The PDK used here is ASAP7 with modified .lib files: the timing, capacitance and power values were changed, while the .lef, .gds and wire RC files are unchanged. All results below are for the modified .lib, and differ from what the original PDK gives.

## src/rtl/gtxe2_chnl_oob_pkg.sv

```systemverilog
// Shared OOB timing constants and sequence-class encoding for the GTXE2 channel
// TX and RX out-of-band blocks.
package gtxe2_chnl_oob_pkg;

  localparam int OOB_BURST_LEN    = 8;
  localparam int OOB_WAKE_GAP_LEN = 8;
  localparam int OOB_INIT_GAP_LEN = 24;

  typedef enum logic [1:0] {
    CLS_NONE = 2'd0,
    CLS_INIT = 2'd1,
    CLS_WAKE = 2'd2
  } oob_cls_t;

  // Every supported CPLL VCO setting yields the same OOB cycle counts.
  function automatic int burst_len_mult(input string cfg);
    if (cfg == "VCO_3000MHZ") begin
      burst_len_mult = 1;
    end else if (cfg == "VCO_2500MHZ") begin
      burst_len_mult = 1;
    end else begin
      burst_len_mult = 1;
    end
  endfunction

endpackage

```

## src/rtl/gtxe2_chnl_rx_oob_classify.sv

```systemverilog
// Combinational window decode of the RX OOB length counter: burst acceptance
// and wake / init gap classification.
module gtxe2_chnl_rx_oob_classify
  import gtxe2_chnl_oob_pkg::*;
#(
  parameter int OOB_TOL      = 2,
  parameter int OOB_INIT_TOL = 4,
  parameter int LEN_MULT     = 1
) (
  input  logic [5:0] len_cnt,
  output logic       is_wake,
  output logic       is_init,
  output logic       burst_ok
);

  localparam logic [5:0] BURST_MIN = 6'(OOB_BURST_LEN * LEN_MULT - OOB_TOL);
  localparam logic [5:0] BURST_MAX = 6'(OOB_BURST_LEN * LEN_MULT + OOB_TOL);
  localparam logic [5:0] WAKE_MIN  = 6'(OOB_WAKE_GAP_LEN * LEN_MULT - OOB_TOL);
  localparam logic [5:0] WAKE_MAX  = 6'(OOB_WAKE_GAP_LEN * LEN_MULT + OOB_TOL);
  localparam logic [5:0] INIT_MIN  = 6'(OOB_INIT_GAP_LEN * LEN_MULT - OOB_INIT_TOL);
  localparam logic [5:0] INIT_MAX  = 6'(OOB_INIT_GAP_LEN * LEN_MULT + OOB_INIT_TOL);

  always_comb begin
    burst_ok = (len_cnt >= BURST_MIN) && (len_cnt <= BURST_MAX);
    is_wake  = (len_cnt >= WAKE_MIN)  && (len_cnt <= WAKE_MAX);
    is_init  = (len_cnt >= INIT_MIN)  && (len_cnt <= INIT_MAX);
  end

endmodule

```

## src/rtl/gtxe2_chnl_rx_oob.sv

```systemverilog
// RX OOB detector: measures burst/gap lengths of the squelch idle indication and
// pulses RXCOMINITDET / RXCOMWAKEDET once a full, cleanly terminated sequence is seen.
module gtxe2_chnl_rx_oob
  import gtxe2_chnl_oob_pkg::*;
#(
  parameter logic [3:0] SATA_BURST_SEQ_LEN = 4'b0101,
  parameter string      SATA_CPLL_CFG      = "VCO_3000MHZ",
  parameter int         OOB_TOL            = 2,
  parameter int         OOB_INIT_TOL       = 4
) (
  input  logic clk,
  input  logic reset,
  input  logic idle_in,
  output logic RXCOMINITDET,
  output logic RXCOMWAKEDET,
  output logic oob_busy
);

  localparam int         LEN_MULT  = burst_len_mult(SATA_CPLL_CFG);
  localparam logic [5:0] BURST_MAX = 6'(OOB_BURST_LEN * LEN_MULT + OOB_TOL);
  localparam logic [5:0] INIT_MAX  = 6'(OOB_INIT_GAP_LEN * LEN_MULT + OOB_INIT_TOL);
  localparam logic [5:0] WAKE_END  = 6'(OOB_WAKE_GAP_LEN * LEN_MULT + OOB_TOL + 1);
  localparam logic [5:0] INIT_END  = 6'(OOB_INIT_GAP_LEN * LEN_MULT + OOB_INIT_TOL + 1);

  typedef enum logic [1:0] {
    ST_IDLE  = 2'd0,
    ST_BURST = 2'd1,
    ST_GAP   = 2'd2
  } state_t;

  state_t     state;
  oob_cls_t   cls;
  oob_cls_t   gap_cls;
  logic [5:0] len_cnt;
  logic [5:0] len_inc;
  logic [5:0] gap_end;
  logic [3:0] bursts;
  logic       is_wake;
  logic       is_init;
  logic       burst_ok;
  logic       gap_ok;

  gtxe2_chnl_rx_oob_classify #(
    .OOB_TOL      (OOB_TOL),
    .OOB_INIT_TOL (OOB_INIT_TOL),
    .LEN_MULT     (LEN_MULT)
  ) u_classify (
    .len_cnt  (len_cnt),
    .is_wake  (is_wake),
    .is_init  (is_init),
    .burst_ok (burst_ok)
  );

  always_comb begin
    len_inc = (len_cnt == 6'd63) ? 6'd63 : len_cnt + 6'd1;
    gap_end = (cls == CLS_WAKE) ? WAKE_END : INIT_END;
    if (is_wake) begin
      gap_cls = CLS_WAKE;
    end else if (is_init) begin
      gap_cls = CLS_INIT;
    end else begin
      gap_cls = CLS_NONE;
    end
    // A gap extends the candidate only if it matches the class already locked in.
    gap_ok = (gap_cls != CLS_NONE) && ((cls == CLS_NONE) || (gap_cls == cls))
             && (bursts < SATA_BURST_SEQ_LEN);
  end

  always_ff @(posedge clk or posedge reset) begin
    if (reset) begin
      state        <= ST_IDLE;
      cls          <= CLS_NONE;
      len_cnt      <= 6'd0;
      bursts       <= 4'd0;
      RXCOMINITDET <= 1'b0;
      RXCOMWAKEDET <= 1'b0;
      oob_busy     <= 1'b0;
    end else begin
      RXCOMINITDET <= 1'b0;
      RXCOMWAKEDET <= 1'b0;
      case (state)
        ST_IDLE: begin
          if (!idle_in) begin
            state    <= ST_BURST;
            len_cnt  <= 6'd1;
            bursts   <= 4'd0;
            cls      <= CLS_NONE;
            oob_busy <= 1'b1;
          end
        end
        ST_BURST: begin
          if (!idle_in) begin
            if (len_cnt >= BURST_MAX) begin
              state    <= ST_IDLE;
              oob_busy <= 1'b0;
            end else begin
              len_cnt <= len_inc;
            end
          end else if (burst_ok) begin
            state   <= ST_GAP;
            bursts  <= bursts + 4'd1;
            len_cnt <= 6'd1;
          end else begin
            state    <= ST_IDLE;
            oob_busy <= 1'b0;
          end
        end
        ST_GAP: begin
          if (idle_in) begin
            len_cnt <= len_inc;
            if ((bursts == SATA_BURST_SEQ_LEN) && (len_inc == gap_end)) begin
              RXCOMINITDET <= (cls == CLS_INIT);
              RXCOMWAKEDET <= (cls == CLS_WAKE);
              state        <= ST_IDLE;
              oob_busy     <= 1'b0;
            end else if ((bursts < SATA_BURST_SEQ_LEN) && (len_inc > INIT_MAX)) begin
              state    <= ST_IDLE;
              oob_busy <= 1'b0;
            end
          end else begin
            // Either way the new burst is counted; a rejected gap starts a fresh candidate.
            state   <= ST_BURST;
            len_cnt <= 6'd1;
            if (gap_ok) begin
              cls <= gap_cls;
            end else begin
              bursts <= 4'd0;
              cls    <= CLS_NONE;
            end
          end
        end
        default: begin
          state    <= ST_IDLE;
          oob_busy <= 1'b0;
        end
      endcase
    end
  end

endmodule
```

## config.mk

```make
export PLATFORM = asap7
export DESIGN_NAME = gtxe2_chnl_rx_oob
export DESIGN_NICKNAME = d
export VERILOG_FILES = /design/src/rtl/gtxe2_chnl_oob_pkg.sv /design/src/rtl/gtxe2_chnl_rx_oob_classify.sv /design/src/rtl/gtxe2_chnl_rx_oob.sv
export SDC_FILE = /design/constraint.sdc
export NUM_CORES = 1
export LEC_CHECK = 0
export ABC_AREA = 1
export BC_NLDM_LIB_FILES = /design/modified/asap7sc7p5t_AO_RVT_FF_nldm_211120.lib /design/modified/asap7sc7p5t_INVBUF_RVT_FF_nldm_220122.lib /design/modified/asap7sc7p5t_OA_RVT_FF_nldm_211120.lib /design/modified/asap7sc7p5t_SIMPLE_RVT_FF_nldm_211120.lib /design/modified/asap7sc7p5t_SEQ_RVT_FF_nldm_220123.lib
export BUFFER_PORTS_ARGS = -buffer_cell BUFx2_ASAP7_75t_R
export CAP_MARGIN = 20
export CORE_UTILIZATION = 39
export CORNER = BC
export CTS_BUF_LIST = BUFx8_ASAP7_75t_R
export DETAILED_ROUTE_END_ITERATION = 10
export GPL_TIMING_DRIVEN = 0
export HOLD_SLACK_MARGIN = 8.0
export SETUP_SLACK_MARGIN = 10.0
export SLEW_MARGIN = 20
export SYNTH_ARGS = -nofsm -noshare
export SYNTH_HDL_FRONTEND = slang
export SYNTH_HIERARCHICAL = 1
export SYNTH_MINIMUM_KEEP_SIZE = 0
export SYNTH_SLANG_ARGS = --single-unit
```

## constraint.sdc

```tcl
# times in ps, capacitances in fF
create_clock -name clk -period 240 [get_ports clk]
set_input_delay 48 -clock clk [delete_from_list [all_inputs] [get_ports clk]]
set_output_delay 48 -clock clk [all_outputs]
set_load 1 [all_outputs]
```

## asap7_excerpts/config.mk

```make
# Excerpt of asap7/config.mk
# The design's config.mk overrides what is set with ?=.
export DONT_USE_CELLS          = *x1p*_ASAP7* *xp*_ASAP7*
export DONT_USE_CELLS          += SDF* ICG*
export PLACE_DENSITY ?= 0.60
export MIN_ROUTING_LAYER       ?= M2
export MIN_CLK_ROUTING_LAYER   ?= M4
export MAX_ROUTING_LAYER       ?= M7
```

## asap7_excerpts/tech.lef

```lef
# Excerpt of asap7/lef/asap7_tech_1x_201209.lef
LAYER M2
  TYPE ROUTING ;
  DIRECTION HORIZONTAL ;
  WIDTH 0.018 ;
  PITCH 0.045 0.036 ;
END M2
LAYER M3
  TYPE ROUTING ;
  DIRECTION VERTICAL ;
  PITCH 0.036 ;
  WIDTH 0.018 ;
END M3
LAYER M4
  TYPE ROUTING ;
  DIRECTION HORIZONTAL ;
  PITCH 0.048 ;
  WIDTH 0.024 ;
END M4
LAYER M5
  TYPE ROUTING ;
  DIRECTION VERTICAL ;
  PITCH 0.048 ;
  WIDTH 0.024 ;
END M5
LAYER M6
  TYPE ROUTING ;
  DIRECTION HORIZONTAL ;
  PITCH 0.064 ;
  WIDTH 0.032 ;
END M6
LAYER M7
  TYPE ROUTING ;
  DIRECTION VERTICAL ;
  PITCH 0.064 ;
  WIDTH 0.032 ;
  TYPE ROUTING ;
  DIRECTION VERTICAL ;
END M7
# Excerpt of asap7/lef/asap7sc7p5t_28_R_1x_220121a.lef
SITE asap7sc7p5t
  CLASS CORE ;
  SIZE 0.054 BY 0.270 ;
END asap7sc7p5t
```

## asap7_excerpts/setRC.tcl

```tcl
# Excerpt of asap7/setRC.tcl
# kohm/um and fF/um, for estimates until the routed wires are extracted.
set_layer_rc -layer M2 -resistance 4.62311E-02 -capacitance 1.84542E-01
set_layer_rc -layer M3 -resistance 3.63251E-02 -capacitance 1.53955E-01
set_layer_rc -layer M4 -resistance 2.03083E-02 -capacitance 1.89434E-01
set_layer_rc -layer M5 -resistance 1.93005E-02 -capacitance 1.71593E-01
set_layer_rc -layer M6 -resistance 1.18619E-02 -capacitance 1.76146E-01
set_layer_rc -layer M7 -resistance 1.25311E-02 -capacitance 1.47030E-01
set_wire_rc -signal -resistance 3.23151E-02 -capacitance 1.73323E-01
set_wire_rc -clock -resistance 5.13971E-02 -capacitance 1.44549E-01
```

## asap7_excerpts/modified/cells.lib

```liberty
/* Modified .lib (not the original ASAP7 values) */
/* An excerpt, not the whole library; the values are the modified ones that the flow read. Cells:
   for some kinds of gate, the type with the most instances after synthesis of run 1. Some cells of
   the worst setup path after synthesis of run 1 are included. Delay tables are given for some arcs
   of that path, cut to the rows and columns near its slews and loads. Where several tables fit an
   arc's edges, the slowest sets its delay; tables that set no delay on this path are left out. The
   other tables are samples, cut to their first index points. All files have the units and
   conditions of the first. Other cells, attributes and tables are omitted. */
/* /design/modified/asap7sc7p5t_AO_RVT_FF_nldm_211120.lib (modified) */
library (asap7sc7p5t_AO_RVT_FF_nldm_211120) {
  delay_model : table_lookup;
  capacitive_load_unit (1,ff);
  leakage_power_unit : "1pW";
  time_unit : "1ps";
  voltage_unit : "1V";
  input_threshold_pct_fall : 50;
  input_threshold_pct_rise : 50;
  nom_voltage : 0.77;
  output_threshold_pct_fall : 50;
  output_threshold_pct_rise : 50;
  slew_lower_threshold_pct_fall : 10;
  slew_lower_threshold_pct_rise : 10;
  slew_upper_threshold_pct_fall : 90;
  slew_upper_threshold_pct_rise : 90;
  lu_table_template (delay_template_7x7_x1) {
    variable_1 : input_net_transition;
    variable_2 : total_output_net_capacitance;
  }
  power_lut_template (power_template_7x7_x1) {
    variable_1 : input_transition_time;
    variable_2 : total_output_net_capacitance;
  }
  cell (AOI21x1_ASAP7_75t_R) {
    area : 0.11664;
    leakage_power () {
      value : 88.0639;
    }
    pin (Y) {
      direction : output;
      function : "(!A1 * !B) + (!A2 * !B)";
      max_capacitance : 23.04;
      timing () {
        related_pin : "B";
        timing_sense : negative_unate;
        timing_type : combinational;
        when : "(A1 * !A2)";
        cell_fall (delay_template_7x7_x1) {
          index_1 ("20, 40, 80");
          index_2 ("2.88, 5.76, 11.52, 23.04");
          values ( \
            "13.1195, 18.3178, 27.998, 47.1416", \
            "16.9636, 23.6666, 34.2243, 53.3036", \
            "21.6843, 30.7545, 44.5968, 65.9801" \
          );
        }
      }
      internal_power () {
        related_pin : "B";
        when : "(!A1 * !A2)";
        rise_power (power_template_7x7_x1) {
          index_1 ("5, 10");
          index_2 ("0.36, 0.72, 1.44");
          values ( \
            "0.402752, 0.408682, 0.414844", \
            "0.395974, 0.399264, 0.405067" \
          );
        }
      }
    }
    pin (A1) {
      direction : input;
      capacitance : 0.967036;
      rise_capacitance : 0.954158;
      fall_capacitance : 0.967036;
    }
    pin (A2) {
      direction : input;
      capacitance : 0.850021;
      rise_capacitance : 0.849295;
      fall_capacitance : 0.850021;
    }
    pin (B) {
      direction : input;
      capacitance : 0.968464;
      rise_capacitance : 0.968464;
      fall_capacitance : 0.966521;
    }
  }
}
/* /design/modified/asap7sc7p5t_INVBUF_RVT_FF_nldm_220122.lib (modified) */
library (asap7sc7p5t_INVBUF_RVT_FF_nldm_211120) {
  lu_table_template (delay_template_7x7_x1) {
    variable_1 : input_net_transition;
    variable_2 : total_output_net_capacitance;
  }
  cell (BUFx2_ASAP7_75t_R) {
    area : 0.0729;
    pin (Y) {
      direction : output;
      function : "A";
      max_capacitance : 92.16;
      timing () {
        related_pin : "A";
        timing_sense : positive_unate;
        timing_type : combinational;
        cell_fall (delay_template_7x7_x1) {
          index_1 ("10, 20");
          index_2 ("1.44, 2.88");
          values ( \
            "17.7389, 20.3492", \
            "21.4271, 24.0477" \
          );
        }
      }
    }
    pin (A) {
      direction : input;
      capacitance : 0.565501;
      rise_capacitance : 0.565501;
      fall_capacitance : 0.565172;
    }
  }
  cell (BUFx6f_ASAP7_75t_R) {
    area : 0.1458;
    leakage_power () {
      value : 375.739;
    }
    pin (Y) {
      direction : output;
      function : "A";
      max_capacitance : 184.32;
    }
    pin (A) {
      direction : input;
      capacitance : 1.3065;
      rise_capacitance : 1.3065;
      fall_capacitance : 1.30303;
    }
  }
  cell (INVx1_ASAP7_75t_R) {
    area : 0.04374;
    leakage_power () {
      value : 38.8133;
    }
    pin (Y) {
      direction : output;
      function : "!A";
      max_capacitance : 46.08;
      timing () {
        related_pin : "A";
        timing_sense : negative_unate;
        timing_type : combinational;
        cell_rise (delay_template_7x7_x1) {
          index_1 ("5, 10, 20, 40, 80");
          index_2 ("2.88, 5.76");
          values ( \
            "9.4072, 15.909", \
            "10.8259, 17.3615", \
            "13.8239, 20.363", \
            "18.439, 26.3234", \
            "24.8205, 35.4348" \
          );
        }
      }
    }
    pin (A) {
      direction : input;
      capacitance : 0.64953;
      rise_capacitance : 0.649494;
      fall_capacitance : 0.64953;
    }
  }
}
/* /design/modified/asap7sc7p5t_OA_RVT_FF_nldm_211120.lib (modified) */
library (asap7sc7p5t_OA_RVT_FF_nldm_211120) {
  lu_table_template (delay_template_7x7_x1) {
    variable_1 : input_net_transition;
    variable_2 : total_output_net_capacitance;
  }
  cell (OAI21x1_ASAP7_75t_R) {
    area : 0.11664;
    leakage_power () {
      value : 83.3329;
    }
    pin (Y) {
      direction : output;
      function : "(!A1 * !A2) + (!B)";
      max_capacitance : 46.08;
      timing () {
        related_pin : "B";
        timing_sense : negative_unate;
        timing_type : combinational;
        when : "(!A1 * A2)";
        cell_fall (delay_template_7x7_x1) {
          index_1 ("10, 20");
          index_2 ("0.72, 1.44");
          values ( \
            "7.0057, 8.43053", \
            "8.70295, 10.565" \
          );
        }
      }
    }
    pin (A1) {
      direction : input;
      capacitance : 1.17725;
      rise_capacitance : 1.17725;
      fall_capacitance : 1.16367;
    }
    pin (A2) {
      direction : input;
      capacitance : 1.02497;
      rise_capacitance : 1.02373;
      fall_capacitance : 1.02497;
    }
    pin (B) {
      direction : input;
      capacitance : 1.30995;
      rise_capacitance : 1.30936;
      fall_capacitance : 1.30995;
    }
  }
}
/* /design/modified/asap7sc7p5t_SIMPLE_RVT_FF_nldm_211120.lib (modified) */
library (asap7sc7p5t_SIMPLE_RVT_FF_nldm_250407) {
  lu_table_template (delay_template_7x7) {
    variable_1 : input_net_transition;
    variable_2 : total_output_net_capacitance;
  }
  power_lut_template (power_template_7x7) {
    variable_1 : input_transition_time;
    variable_2 : total_output_net_capacitance;
  }
  cell (AND3x1_ASAP7_75t_R) {
    area : 0.08748;
    cell_leakage_power : 73.5098;
    leakage_power () {
      value : 73.5098;
    }
    pin (Y) {
      direction : output;
      function : "(A * B * C)";
      max_capacitance : 46.08;
      timing () {
        related_pin : "A";
        timing_sense : positive_unate;
        timing_type : combinational;
        cell_rise (delay_template_7x7) {
          index_1 ("10, 20");
          index_2 ("0.72, 1.44, 2.88, 5.76");
          values ( \
            "25.7959, 29.6573, 36.2773, 48.207", \
            "29.5714, 33.453, 40.094, 52.0168" \
          );
        }
      }
    }
    pin (A) {
      direction : input;
      capacitance : 0.476925;
      rise_capacitance : 0.476268;
      fall_capacitance : 0.476925;
    }
    pin (B) {
      direction : input;
      capacitance : 0.447086;
      rise_capacitance : 0.447086;
      fall_capacitance : 0.438931;
    }
    pin (C) {
      direction : input;
      capacitance : 0.471154;
      rise_capacitance : 0.471154;
      fall_capacitance : 0.462439;
    }
  }
  cell (NAND2x1_ASAP7_75t_R) {
    area : 0.08748;
    cell_leakage_power : 83.9762;
    leakage_power () {
      value : 83.9762;
    }
    pin (Y) {
      direction : output;
      function : "(!A) + (!B)";
      max_capacitance : 46.08;
      timing () {
        related_pin : "B";
        timing_sense : negative_unate;
        timing_type : combinational;
        cell_fall (delay_template_7x7) {
          index_1 ("10, 20, 40");
          index_2 ("1.44, 2.88");
          values ( \
            "8.12732, 11.1771", \
            "10.0583, 13.962", \
            "12.4007, 17.5644" \
          );
        }
      }
    }
    pin (A) {
      direction : input;
      capacitance : 0.938713;
      rise_capacitance : 0.938713;
      fall_capacitance : 0.90942;
    }
    pin (B) {
      direction : input;
      capacitance : 0.940078;
      rise_capacitance : 0.938678;
      fall_capacitance : 0.940078;
    }
  }
  cell (NOR2x1_ASAP7_75t_R) {
    area : 0.08748;
    cell_leakage_power : 46.3316;
    leakage_power () {
      value : 46.3316;
    }
    pin (Y) {
      direction : output;
      function : "(!A * !B)";
      max_capacitance : 46.08;
      internal_power () {
        related_pin : "B";
        rise_power (power_template_7x7) {
          index_1 ("5, 10");
          index_2 ("0.72, 1.44, 2.88");
          values ( \
            "0.466222, 0.476996, 0.485662", \
            "0.454242, 0.463178, 0.474953" \
          );
        }
      }
    }
    pin (A) {
      direction : input;
      capacitance : 0.91513;
      rise_capacitance : 0.88431;
      fall_capacitance : 0.91513;
    }
    pin (B) {
      direction : input;
      capacitance : 0.92752;
      rise_capacitance : 0.92752;
      fall_capacitance : 0.925873;
    }
  }
  cell (NOR3x1_ASAP7_75t_R) {
    area : 0.16038;
    pin (Y) {
      direction : output;
      function : "(!A * !B * !C)";
      max_capacitance : 46.08;
      timing () {
        related_pin : "A";
        timing_sense : negative_unate;
        timing_type : combinational;
        cell_fall (delay_template_7x7) {
          index_1 ("5, 10, 20, 40");
          index_2 ("1.44, 2.88");
          values ( \
            "7.51686, 10.6498", \
            "8.78234, 11.9457", \
            "10.9957, 14.6189", \
            "13.922, 18.6239" \
          );
        }
      }
    }
    pin (A) {
      direction : input;
      capacitance : 1.20559;
      rise_capacitance : 1.20559;
      fall_capacitance : 1.20164;
    }
    pin (B) {
      direction : input;
      capacitance : 1.17305;
      rise_capacitance : 1.13166;
      fall_capacitance : 1.17305;
    }
    pin (C) {
      direction : input;
      capacitance : 1.14005;
      rise_capacitance : 1.09416;
      fall_capacitance : 1.14005;
    }
  }
  cell (OR2x2_ASAP7_75t_R) {
    area : 0.08748;
    cell_leakage_power : 96.1191;
    leakage_power () {
      value : 96.1191;
    }
    pin (Y) {
      direction : output;
      function : "(A) + (B)";
      max_capacitance : 92.16;
      timing () {
        related_pin : "A";
        timing_sense : positive_unate;
        timing_type : combinational;
        cell_rise (delay_template_7x7) {
          index_1 ("5, 10");
          index_2 ("1.44, 2.88");
          values ( \
            "15.1407, 17.6373", \
            "16.7951, 19.2852" \
          );
        }
      }
    }
    pin (A) {
      direction : input;
      capacitance : 0.419107;
      rise_capacitance : 0.409903;
      fall_capacitance : 0.419107;
    }
    pin (B) {
      direction : input;
      capacitance : 0.417591;
      rise_capacitance : 0.417591;
      fall_capacitance : 0.417174;
    }
  }
  cell (TIEHIx1_ASAP7_75t_R) {
    area : 0.04374;
    cell_leakage_power : 0.89944;
    leakage_power () {
      value : 0.89944;
    }
    pin (H) {
      direction : output;
      function : "1";
    }
  }
  cell (XOR2x2_ASAP7_75t_R) {
    area : 0.16038;
    cell_leakage_power : 165.606;
    leakage_power () {
      value : 165.606;
    }
    pin (Y) {
      direction : output;
      function : "(A * !B) + (!A * B)";
      max_capacitance : 92.16;
      timing () {
        related_pin : "A";
        timing_sense : non_unate;
        timing_type : combinational;
        cell_rise (delay_template_7x7) {
          index_1 ("5, 10, 20");
          index_2 ("1.44, 2.88, 5.76");
          values ( \
            "34.7369, 38.6246, 45.2426", \
            "36.9435, 40.8373, 47.454", \
            "40.781, 44.6781, 51.2989" \
          );
        }
      }
    }
    pin (A) {
      direction : input;
      capacitance : 0.667203;
      rise_capacitance : 0.615542;
      fall_capacitance : 0.667203;
    }
    pin (B) {
      direction : input;
      capacitance : 0.724766;
      rise_capacitance : 0.724766;
      fall_capacitance : 0.720384;
    }
  }
}
/* /design/modified/asap7sc7p5t_SEQ_RVT_FF_nldm_220123.lib (modified) */
library (asap7sc7p5t_SEQ_RVT_FF_nldm_220123) {
  lu_table_template (delay_template_7x7) {
    variable_1 : input_net_transition;
    variable_2 : total_output_net_capacitance;
  }
  power_lut_template (passive_power_template_7x1) {
    variable_1 : input_transition_time;
  }
  cell (DFFASRHQNx1_ASAP7_75t_R) {
    area : 0.37908;
    leakage_power () {
      value : 139.19;
    }
    pin (QN) {
      direction : output;
      function : "IQN";
      max_capacitance : 46.08;
      timing () {
        related_pin : "CLK";
        timing_sense : non_unate;
        timing_type : rising_edge;
        cell_fall (delay_template_7x7) {
          index_1 ("5, 10");
          index_2 ("2.88, 5.76, 11.52");
          values ( \
            "50.4971, 60.9011, 77.6798", \
            "52.1581, 62.5589, 79.3369" \
          );
        }
      }
    }
    pin (CLK) {
      direction : input;
      capacitance : 0.427679;
      rise_capacitance : 0.427679;
      fall_capacitance : 0.427514;
      internal_power () {
        when : "(!D * !RESETN * !SETN * !QN)";
        rise_power (passive_power_template_7x1) {
          index_1 ("5, 10");
          values ( \
            "0.30774, 0.303287" \
          );
        }
      }
    }
    pin (D) {
      direction : input;
      capacitance : 0.529915;
      rise_capacitance : 0.529915;
      fall_capacitance : 0.527434;
    }
    pin (RESETN) {
      direction : input;
      capacitance : 0.682473;
      rise_capacitance : 0.682473;
      fall_capacitance : 0.680258;
    }
    pin (SETN) {
      direction : input;
      capacitance : 0.989791;
      rise_capacitance : 0.987793;
      fall_capacitance : 0.989791;
    }
    ff (IQN,IQNN) {
      clear : "!SETN";
      clocked_on : "CLK";
      next_state : "!D";
      preset : "!RESETN";
    }
  }
}
```

(results with the modified .lib)
Cells and area after synthesis of run 1, for the excerpt's cell types
{"lib_cell": "INVx1", "count": 32, "total_area_um2": 1.400}
{"lib_cell": "NOR2x1", "count": 30, "total_area_um2": 2.624}
{"lib_cell": "DFFASRHQNx1", "count": 17, "total_area_um2": 6.444}
{"lib_cell": "AOI21x1", "count": 13, "total_area_um2": 1.516}
{"lib_cell": "NAND2x1", "count": 13, "total_area_um2": 1.137}
{"lib_cell": "OAI21x1", "count": 9, "total_area_um2": 1.050}
{"lib_cell": "NOR3x1", "count": 7, "total_area_um2": 1.123}
{"lib_cell": "AND3x1", "count": 3, "total_area_um2": 0.262}
{"lib_cell": "XOR2x2", "count": 1, "total_area_um2": 0.160}
{"lib_cell": "BUFx6f", "count": 1, "total_area_um2": 0.146}
{"lib_cell": "OR2x2", "count": 1, "total_area_um2": 0.087}
{"lib_cell": "BUFx2", "count": 1, "total_area_um2": 0.073}
{"lib_cell": "TIEHIx1", "count": 1, "total_area_um2": 0.044}
{"lib_cell": "other types (18)", "count": 36, "total_area_um2": 4.578}
{"lib_cell": "all cells", "count": 165, "total_area_um2": 20.645}

Cell delays on the worst setup path before layout of run 1
OpenSTA, ideal clock, no wires.
{"block": "synth_path_start", "path_type": "register to register", "launch_clock_arrival_ps": 0.0}
{"lib_cell": "DFFASRHQNx1", "arc": "CLK->QN", "edge_in_out": "rise->fall", "input_slew_ps": 0.0, "fanout": 5, "output_load_fF": 5.04, "arc_delay_ps": 56.6}
{"lib_cell": "INVx1", "arc": "A->Y", "edge_in_out": "fall->rise", "input_slew_ps": 40.0, "fanout": 4, "output_load_fF": 3.86, "arc_delay_ps": 21.1}
{"lib_cell": "NAND2x1", "arc": "B->Y", "edge_in_out": "rise->fall", "input_slew_ps": 27.2, "fanout": 2, "output_load_fF": 1.88, "arc_delay_ps": 12.2}
{"lib_cell": "NAND2x1", "arc": "A->Y", "edge_in_out": "fall->rise", "input_slew_ps": 16.0, "fanout": 1, "output_load_fF": 1.21, "arc_delay_ps": 12.8}
{"lib_cell": "NOR3x1", "arc": "A->Y", "edge_in_out": "rise->fall", "input_slew_ps": 14.5, "fanout": 3, "output_load_fF": 1.79, "arc_delay_ps": 10.6}
{"lib_cell": "BUFx2", "arc": "A->Y", "edge_in_out": "fall->fall", "input_slew_ps": 15.9, "fanout": 1, "output_load_fF": 0.65, "arc_delay_ps": 18.5}
{"lib_cell": "INVx1", "arc": "A->Y", "edge_in_out": "fall->rise", "input_slew_ps": 6.3, "fanout": 3, "output_load_fF": 3.01, "arc_delay_ps": 10.1}
{"lib_cell": "NAND2x1", "arc": "B->Y", "edge_in_out": "rise->fall", "input_slew_ps": 16.9, "fanout": 2, "output_load_fF": 2.05, "arc_delay_ps": 11.0}
{"lib_cell": "OAI22x1", "arc": "A1->Y", "edge_in_out": "fall->rise", "input_slew_ps": 14.6, "fanout": 1, "output_load_fF": 0.48, "arc_delay_ps": 7.7}
{"lib_cell": "AND3x1", "arc": "A->Y", "edge_in_out": "rise->rise", "input_slew_ps": 12.7, "fanout": 3, "output_load_fF": 1.65, "arc_delay_ps": 31.7}
{"lib_cell": "AOI21x1", "arc": "B->Y", "edge_in_out": "rise->fall", "input_slew_ps": 21.9, "fanout": 6, "output_load_fF": 6.09, "arc_delay_ps": 19.4}
{"lib_cell": "NAND2x1", "arc": "B->Y", "edge_in_out": "fall->rise", "input_slew_ps": 31.4, "fanout": 1, "output_load_fF": 1.31, "arc_delay_ps": 14.8}
{"lib_cell": "OAI21x1", "arc": "B->Y", "edge_in_out": "rise->fall", "input_slew_ps": 16.7, "fanout": 1, "output_load_fF": 0.53, "arc_delay_ps": 7.7}
{"block": "synth_path_end", "t_arrival_ps": 234.1, "required_time_ps": 233.3, "slack_ps": -0.8}

(results with the modified .lib)
==> results of run 1 <==
-- cell usage after synthesis (2+ instances only) --
master | number | area share [%]
NOR2x1 | 30 | 13
OAI21x1 | 9 | 5.1
NAND2x2 | 2 | 1.4
NAND3x1 | 2 | 1.6
NOR3x1 | 7 | 5.4
OAI22x1 | 6 | 4.2
INVx2 | 4 | 1.1
NAND2x1 | 13 | 5.5
AND3x1 | 3 | 1.3
DFFASRHQNx1 | 17 | 31
AO22x1 | 2 | 1.3
AO21x1 | 2 | 0.85
OA21x2 | 2 | 0.99
NOR2x2 | 6 | 4.2
AOI21x1 | 13 | 7.3
INVx1 | 32 | 6.8
-- routing by layer --
layer	up-vias	track usage, %	share of wire [%]
M4	7	1.56	5.7
M1	574	-	-
M7	-	0	0
M3	37	10.0	51
M6	0	0	0
M2	749	12.1	42
M5	0	1.48	1.5
-- power by group --
part | switching (µW) | total, µW | leakage (µW) | internal, µW
Combinational | 56.9 | 83.4 | 0.0124 | 26.5
Sequential | 3.47 | 72.5 | 0.00129 | 69.0
Clock | 33.6 | 80.9 | 0.000696 | 47.3
Total | 94.0 | 237 | 0.0144 | 143
-- cell type report --
| cell class | count | area (µm²) | area share, % |
|---|---|---|---|
| clock buffers | 3 | 0.525 | 2.10 |
| flip-flops and latches | 17 | 6.44 | 25.7 |
| repair buffers | 16 | 1.33 | 5.30 |
| tie cells | 17 | 0.744 | 2.97 |
| well taps | 52 | 1.52 | 6.06 |
| inverters | 38 | 1.88 | 7.51 |
| clock inverters | 1 | 0.0583 | 0.233 |
| multi-input cells | 107 | 12.3 | 49.2 |
| plain buffers | 2 | 0.233 | 0.932 |
-- stage by stage --
step	std cells	setup TNS (ps)
floorplan	181	0
finish	253	0
detailed placement	238	-34.7
global route	253	0
global placement	238	-24.6
CTS	249	0
-- logic make-up (layout without fill, tap and decap cells) --
kind of cell / after synthesis / after routing / synth area share (%)
other: 1 / 17 / 0.212
AO/OA/AOI/OAI: 39 / 39 / 23.8
flip-flops: 17 / 17 / 31.2
AND/OR/NAND/NOR: 67 / 67 / 34.1
XOR/XNOR: 1 / 1 / 0.777
buffers and inverters: 40 / 60 / 9.89
-- final timing paths --
| kind | start | end | slack, ps | cells after the start |
|---|---|---|---|---|
| setup / recovery | len_cnt[3]$_DFFE_PP0P_ | bursts[2]$_DFFE_PP0P_ | 13 | 13 |
| hold / removal | reset | RXCOMINITDET$_DFF_PP0_ | 24 | 2 |
| setup reg to reg | len_cnt[3]$_DFFE_PP0P_ | bursts[2]$_DFFE_PP0P_ | 13 | 13 |
| hold reg to reg | bursts[1]$_DFFE_PP0P_ | bursts[1]$_DFFE_PP0P_ | 42 | 1 |
| max in group asynchronous | reset | len_cnt[2]$_DFFE_PP0P_ | 201 | 2 |
| min in group clk | idle_in | state[1]$_DFFE_PP0P_ | 29 | 2 |
-- repair_timing --
| item | in CTS | in global routing |
|---|---|---|
| setup buffers | 7 | 4 |
| setup endpoints to repair | 6 | 4 |
| hold endpoints to repair | 0 | 0 |
| pin swaps | 3 | 6 |
| resized for setup | 0 | 4 |
-- state kept, by name (all words and copies together) (netlist names) --
register and flops:
oob_busy 1, len_cnt 6, RXCOMINITDET 1, RXCOMWAKEDET 1, cls 2, state 2, bursts 4
==> results.cfg, run 1 <==
[pwr]
p_per_area_nw_per_um2 = 9460
power_uw = 237
leakage_uw = 0.0144
ir_drop_mv = 2.26

[die]
num_rows = 26
core_area_um2 = 50.8
die_width_um = 9.28
pin_count = 6
die-area_um2 = 86.0
initial_core_util_pct = 40.6
dieHeight_um = 9.28

[sta]
worst_pin_slew_ps = 80.6
hold_slack_ps = 23.9
maxSlewHeadroom_pct = 74.8
fin_crit_ps = 227
period_share_pct = 94.5
fin_skew_ps = 1.50
final_hold_viol_count = 0
fin_ws_ps = 13.1
rsz0062_at_grt = yes
setup_viol = 0
finalMaxSlewViolations = 0
clock.fmax_mhz = 4410

[critical_path]
critPathCaptureType = flop
worst-path-max-fanout = 6
critPathLaunchType = flop
slowest_stage = DFFASRHQNx1
arrival_ps = 262
path_cells = INVx2 -> NOR2x1 -> INVx2 -> NAND2x2 -> NOR3x1 -> BUFx3 -> INVx3 -> NAND2x2 -> OAI22x1 -> AND3x1 -> AOI21x1 -> NAND2x1 -> OAI21x1
crit_family = simple AND/OR/NAND/NOR gates
worstPathRequired_ps = 275
crit_buf_inv = 4
setup.worst_path.class = flop to flop
cp_slowest_stage_delay_ps = 51

[placement]
place_ws_ps = -12.0
port-buffer-count = 5
placed_cell_area_um2 = 23.3
place_congestion = 0.514
dp_hpwl_um = 273

[synth]
yosys_register_bits = 17
ys_types = 31
async_flop_share_pct = 100
syn-cell-area_um2 = 20.6
seq_area_frac_synth_pct = 31.2
syn_avg_cell_area_um2 = 0.125
synth_warnings = 33
synth_flop_cell = DFFASRHQNx1
synth_cells = 165

[detailed_routing]
drt_iter0_drc = 7
wl_um = 334
ant_nets = 0
dr_wl_m3_um = 169
wl_per_cell_um = 1.32
wl_m4_um = 19
firstDrtPassIters = 2
route.detailed.drc = 0
m2Wirelength_um = 139
vias = 1367
via_per_inst = 5.40

[clock_network]
cts_tree = built
cts_root_buf = BUFx8
clockBufferDepth = 2
h-tree-depth = 1
numClockSinks = 17
path_clk_slew_ps = 12
clk_latency_ps = 40
cts_hold_buffers = 0
numCtsBuffers = 3

[finish]
final_common_cell = NOR2x1
postLayoutCellArea_um2 = 25.0
insertedDiodeCount = 0
area_growth_pct = 21.3
nFillCells = 291
final_cell_mix = NOR2x1 (30), INVx1 (29), DFFASRHQNx1 (17), TIEHIx1 (17), AOI21x1 (13)
utilization_pct = 49.3
finish.net_count = 205
drive_gt1_share_pct = 25.9

[status]
status = complete, no violations

[global_routing]
grt_usage_pct = 5.18
grt_pass1_vias = 1317
grt_pass1_wl_um = 572
overflow = 0
grt_max_degree = 18

[flow_run]
cap_violations = 0

[hold_path]
hold_class = input pin to async pin
(Power assumes the default switching activity.)
==> inputs of run 2 (changes only) <==
--- a/config.mk
+++ b/config.mk
@@ -15,6 +15,7 @@
 export DETAILED_ROUTE_END_ITERATION = 10
 export GPL_TIMING_DRIVEN = 0
 export HOLD_SLACK_MARGIN = 8.0
+export RECOVER_POWER = 100
 export SETUP_SLACK_MARGIN = 10.0
 export SLEW_MARGIN = 20
 export SYNTH_ARGS = -nofsm -noshare
(results with the modified .lib)
==> results.cfg, run 2 (synthesized netlist as in run 1, its figures left out) <==
[finish]
area_growth_pct = 20.1
finish.net_count = 205
multi_input_area_um2 = 12.1
final_common_cell = NOR2x1
fin_cells = 253
reg.largest.list = len_cnt x6, bursts x4
top_register = len_cnt
final_cell_mix = NOR2x1 (32), INVx1 (30), DFFASRHQNx1 (17), TIEHIx1 (17), AOI21x1 (13)
utilization_pct = 48.8
drive_gt1_share_pct = 23.9
largest_register_ffs = 6
regArea_um2 = 6.44
nFillCells = 297
insertedDiodeCount = 0

[clock_network]
numClockSinks = 17
cts_hold_buffers = 0
h-tree-depth = 1
cts_tree = built
cts_root_buf = BUFx8
numCtsBuffers = 3
clk_latency_ps = 40
path_clk_slew_ps = 12
clockBufferDepth = 2

[sta]
hold_slack_ps = 23.8
fin_crit_ps = 231
fin_skew_ps = 1.41
maxSlewHeadroom_pct = 74.8
clock.fmax_mhz = 4330
worst_pin_slew_ps = 80.5
rsz0062_at_grt = yes
finalMaxSlewViolations = 0
setup_viol = 0
finalSetupTns_ps = 0
fin_ws_ps = 9.19
period_share_pct = 96.2
final_hold_viol_count = 0

[placement]
port-buffer-count = 5
place_congestion = 0.514
placed_cells = 238
dp_hpwl_um = 273
place_ws_ps = -12.0

[pwr]
p_per_area_nw_per_um2 = 9510
comb_power_share_pct = 34.9
leakage_uw = 0.0140
seqPwrFrac_pct = 30.8
power_frac_clock_pct = 34.3
ir_drop_mv = 2.27
switchingPower_uw = 93.3
internal_power_uw = 142
swShare_pct = 39.6

[detailed_routing]
dr_wl_m3_um = 168
wl_per_cell_um = 1.32
firstDrtPassIters = 2
wl_m4_um = 19
vias = 1375
via_per_inst = 5.43
wl_um = 335
ant_nets = 0
m2Wirelength_um = 141
route.detailed.drc = 0
drt_iter0_drc = 7

[die]
num_rows = 26
initial_core_util_pct = 40.6
core_area_um2 = 50.8
dieHeight_um = 9.28
die-area_um2 = 86.0
pin_count = 6
die_width_um = 9.28

[critical_path]
cp-startpoint = len_cnt[3]$_DFFE_PP0P_
critical_path.endpoint = bursts[2]$_DFFE_PP0P_
critPathLaunchType = flop
setup.worst_path.class = flop to flop
arrival_ps = 265
r2r_end = bursts[2]$_DFFE_PP0P_
path_cells = INVx2 -> NOR2x1 -> INVx1 -> NAND2x2 -> NOR3x1 -> BUFx2 -> INVx3 -> NAND2x2 -> OAI22x1 -> AND3x1 -> AOI21x1 -> NAND2x1 -> OAI21x1
timing.rr.start = len_cnt[3]$_DFFE_PP0P_
slowest_stage = DFFASRHQNx1
worstPathRequired_ps = 275
critPathCaptureType = flop
r2r.worst_path.cells = 13
cp_slowest_stage_delay_ps = 51
worst-path-max-fanout = 6
critPathMostFrequentCell = NAND2x2
r2r_setup_slack_ps = 9

[status]
status = complete, no violations

[global_routing]
grt_pass1_vias = 1317
grt_pass1_wl_um = 572
overflow = 0
grt_max_degree = 18
grt_usage_pct = 5.18

[flow_run]
cap_violations = 0

[hold_path]
hold_class = input pin to async pin
-- run 2: timing repair --
item                                    CTS  global route
pin swaps                                 3             6
setup buffers                             7             4
endpoints found under the setup margin    6             4
resized for setup                         0             4
-- run 2: worst max-delay path, delay by kind of cell (launching register included) --
kind / cells / cell delay, ps
AOI/OAI and AO/OA: 3 / 36
buffers and inverters: 4 / 51
DFF: 1 / 51
and+or+nand+nor: 6 / 84
-- run 2: cell type report --
cell class,instances,area share (%)
inverter,38,7.53
tie,17,3.00
clock inverter,1,0.235
tap,52,6.12
multi-input combinational,107,48.9
timing repair buffer,16,5.18
clock buffer,3,2.12
sequential,17,26.0
buffer,2,0.882
-- run 2: worst min path at each step --
stage / start / to / slack [ps] / cells past startpoint
6_report: reset / RXCOMINITDET$_DFF_PP0_ / 24 / 2
3_5_place_dp: bursts[1]$_DFFE_PP0P_ / bursts[1]$_DFFE_PP0P_ / 42 / 1
2_1_floorplan: bursts[2]$_DFFE_PP0P_ / bursts[2]$_DFFE_PP0P_ / 40 / 1
3_3_place_gp: bursts[1]$_DFFE_PP0P_ / bursts[1]$_DFFE_PP0P_ / 41 / 1
4_1_cts: reset / RXCOMINITDET$_DFF_PP0_ / 25 / 2
5_1_grt: reset / RXCOMINITDET$_DFF_PP0_ / 25 / 2
-- run 2: power groups by stage --
stage / combinational [µW] / sequential, µW / clock [µW]
global route: 87.2 / 72.8 / 86.1
CTS: 82.5 / 72.3 / 82.4
finish: 82.3 / 72.5 / 81.0
detailed placement: 75.2 / 77.4 / 0
global placement: 74.5 / 77.4 / 0
floorplan: 66.0 / 76.8 / 0
-- run 2: routing by layer --
metal | share of wire (%) | GRT usage (%) | up-vias
M7 | 0 | 0 | -
M1 | - | - | 574
M2 | 42 | 12.1 | 753
M3 | 50 | 10.0 | 41
M4 | 5.7 | 1.56 | 7
M5 | 1.8 | 1.48 | 0
M6 | 0 | 0 | 0
-- run 2: stage by stage --
step	cell area [µm²]	power [µW]
5_1_grt	24.8	246
3_5_place_dp	23.3	153
4_1_cts	24.5	237
6_report	24.8	236
3_3_place_gp	23.3	152
2_1_floorplan	21.5	143
==> inputs of run 3 (changes only) <==
--- a/config.mk
+++ b/config.mk
@@ -5,10 +5,9 @@
 export SDC_FILE = /design/constraint.sdc
 export NUM_CORES = 1
 export LEC_CHECK = 0
-export ABC_AREA = 1
 export BC_NLDM_LIB_FILES = /design/modified/asap7sc7p5t_AO_RVT_FF_nldm_211120.lib /design/modified/asap7sc7p5t_INVBUF_RVT_FF_nldm_220122.lib /design/modified/asap7sc7p5t_OA_RVT_FF_nldm_211120.lib /design/modified/asap7sc7p5t_SIMPLE_RVT_FF_nldm_211120.lib /design/modified/asap7sc7p5t_SEQ_RVT_FF_nldm_220123.lib
 export BUFFER_PORTS_ARGS = -buffer_cell BUFx2_ASAP7_75t_R
-export CAP_MARGIN = 20
+export CAP_MARGIN = 15
 export CORE_UTILIZATION = 39
 export CORNER = BC
 export CTS_BUF_LIST = BUFx8_ASAP7_75t_R
(results with the modified .lib)
==> results.cfg, run 3 <==
[synth]
async_flop_share_pct = 100
ys_types = 31
synthTopCellsByCount = INVx1 (23), DFFASRHQNx1 (17), AO21x1 (12)
yosys_register_bits = 17
yosys.area.top_type = DFFASRHQNx1
synth_cells = 146
seq_area_frac_synth_pct = 35.6
synth_warnings = 33
synth_flop_cell = DFFASRHQNx1
syn-cell-area_um2 = 18.1
netlist.area_leader.share_pct = 35.6
yosysMostFrequentCell = INVx1
syn_avg_cell_area_um2 = 0.124
ys_top_cells_by_area = DFFASRHQNx1 (36%), AO21x1 (5.8%), INVx1 (5.6%)

[finish]
nFillCells = 246
drive_gt1_share_pct = 32.8
area_growth_pct = 24.3
final_cell_mix = INVx1 (21), DFFASRHQNx1 (17), TIEHIx1 (17), AO21x1 (12)
finish.net_count = 184
top_register = len_cnt
insertedDiodeCount = 0
final_common_cell = INVx1
largest_register_ffs = 6
reg.largest.list = len_cnt x6, bursts x4
utilization_pct = 51.4

[sta]
maxSlewHeadroom_pct = 74.5
fin_ws_ps = -12.2
final_hold_viol_count = 0
fin_skew_ps = 1.46
hold_slack_ps = 24.0
period_share_pct = 105
setup_viol = 6
fin_crit_ps = 252
clock.fmax_mhz = 3970
finalMaxSlewViolations = 0
finalSetupTns_ps = -37.8
worst_pin_slew_ps = 81.6
rsz0062_at_grt = yes

[detailed_routing]
wl_per_cell_um = 1.52
wl_um = 346
via_per_inst = 6.24
vias = 1422
route.detailed.drc = 0
drt_iter0_drc = 31
ant_nets = 0
firstDrtPassIters = 2

[critical_path]
slowest_stage = DFFASRHQNx1
path_cells = BUFx6f -> INVx1 -> INVx1 -> OA211x2 -> BUFx6f -> AND2x4 -> AO21x1 -> AO32x1 -> OR4x1 -> NAND2x1 -> AO32x1
crit_cells = 11
cp_slowest_stage_delay_ps = 46
worstPathRequired_ps = 266
crit_buf_inv = 4
setup.worst_path.class = flop to flop
worst-path-max-fanout = 4
crit_family = compound AO/OA/AOI/OAI gates
critPathLaunchType = flop
r2r.worst_path.cells = 11
arrival_ps = 278
critPathCaptureType = flop

[clock_network]
cts_tree = built
h-tree-depth = 1
cts_root_buf = BUFx8
clockBufferDepth = 2
numClockSinks = 17
numCtsBuffers = 3
path_clk_slew_ps = 13
clk_latency_ps = 40

[global_routing]
overflow = 0
grt_pass1_vias = 1319
grt_pass1_wl_um = 569
grt_usage_pct = 5.81
grt_max_degree = 18

[pwr]
ir_drop_mv = 2.43
leakage_uw = 0.0153
p_per_area_nw_per_um2 = 9940
power_uw = 223

[flow_run]
cap_violations = 0

[status]
status = finished, violations left
violations = negative setup slack

[hold_path]
hold_class = input pin to async pin

[placement]
dp_hpwl_um = 251
place_congestion = 0.482
port-buffer-count = 5

[die]
core_area_um2 = 43.7
pin_count = 6
die-area_um2 = 77.6
die_width_um = 8.81
num_rows = 24
initial_core_util_pct = 41.3
dieHeight_um = 8.81
-- run 3: changes by cell type after synthesis, moves of 7 or more --
cell,change
AND2x2,+7
AOI21x1,-10
AO21x1,+10
NOR2x1,-24
INVx1,-9
-- run 3: report_power, final --
group	switching, µW	internal, µW	total, µW
combinational	31.9	30.8	62.8
clock	36.2	47.4	83.6
sequential	5.68	71.3	77.0
total	73.8	150	223
-- run 3: per-layer routing --
layer  GRT usage (%)  vias to the layer above  routed length, µm
M6                 0                        0                  0
M4              1.28                        7                 26
M3              12.4                       79                178
M2              12.6                      783                134
M7                 0                        -                  0
M1                 -                      553                  -
M5              1.73                        0                  6
-- run 3: final cells by class --
class | instances | area (µm²) | area share (%)
Multi-Input combinational cell | 94 | 9.74 | 43.3
Sequential cell | 17 | 6.44 | 28.7
Timing Repair Buffer | 17 | 1.59 | 7.07
Tap cell | 48 | 1.40 | 6.23
Inverter | 24 | 1.09 | 4.87
Buffer | 7 | 0.875 | 3.89
Tie cell | 17 | 0.744 | 3.31
Clock buffer | 3 | 0.525 | 2.34
Clock inverter | 1 | 0.0583 | 0.260
-- run 3: final timing paths --
check	from	end	slack [ps]
worst max-delay path	len_cnt[5]$_DFFE_PP0P_	bursts[2]$_DFFE_PP0P_	-12
worst min-delay path	reset	len_cnt[5]$_DFFE_PP0P_	24
worst max register to register	len_cnt[5]$_DFFE_PP0P_	bursts[2]$_DFFE_PP0P_	-12
worst min register to register	len_cnt[3]$_DFFE_PP0P_	len_cnt[3]$_DFFE_PP0P_	54
max in group asynchronous	reset	len_cnt[3]$_DFFE_PP0P_	201
min in group clk	idle_in	state[1]$_DFFE_PP0P_	30
-- run 3: repair_timing --
item                                    in CTS  in global routing
hold buffers                                 0                  0
pin swaps                                   10                 18
gates resized for setup                      5                  5
setup buffers                                9                  3
endpoints found under the setup margin       9                 11
-- run 3: stage by stage --
| stage | cells | cell area [µm²] | setup slack, ps |
|---|---|---|---|
| 2_1_floorplan | 162 | 18.9 | -35.1 |
| 3_3_place_gp | 215 | 20.7 | -50.4 |
| 3_5_place_dp | 215 | 20.7 | -52.7 |
| 4_1_cts | 227 | 22.2 | -14.2 |
| 5_1_grt | 228 | 22.5 | -19.3 |
| 6_report | 228 | 22.5 | -12.2 |
-- run 3: cell families (layout without fill, tap and decap cells) --
family          count (synthesis)  count (layout)  share of synthesized area [%]
flops                          17              17                           35.6
other cells                     1              17                          0.242
compound gates                 40              40                           24.2
buf+inv                        34              52                           11.5
simple gates                   54              54                           28.4
-- run 3: worst register-to-register path, delay by kind of cell (launching register included) --
family,cells,stage delay (ps)
AOI/OAI and AO/OA,4,88
buffers and inverters,4,52
DFF,1,46
and+or+nand+nor,3,52
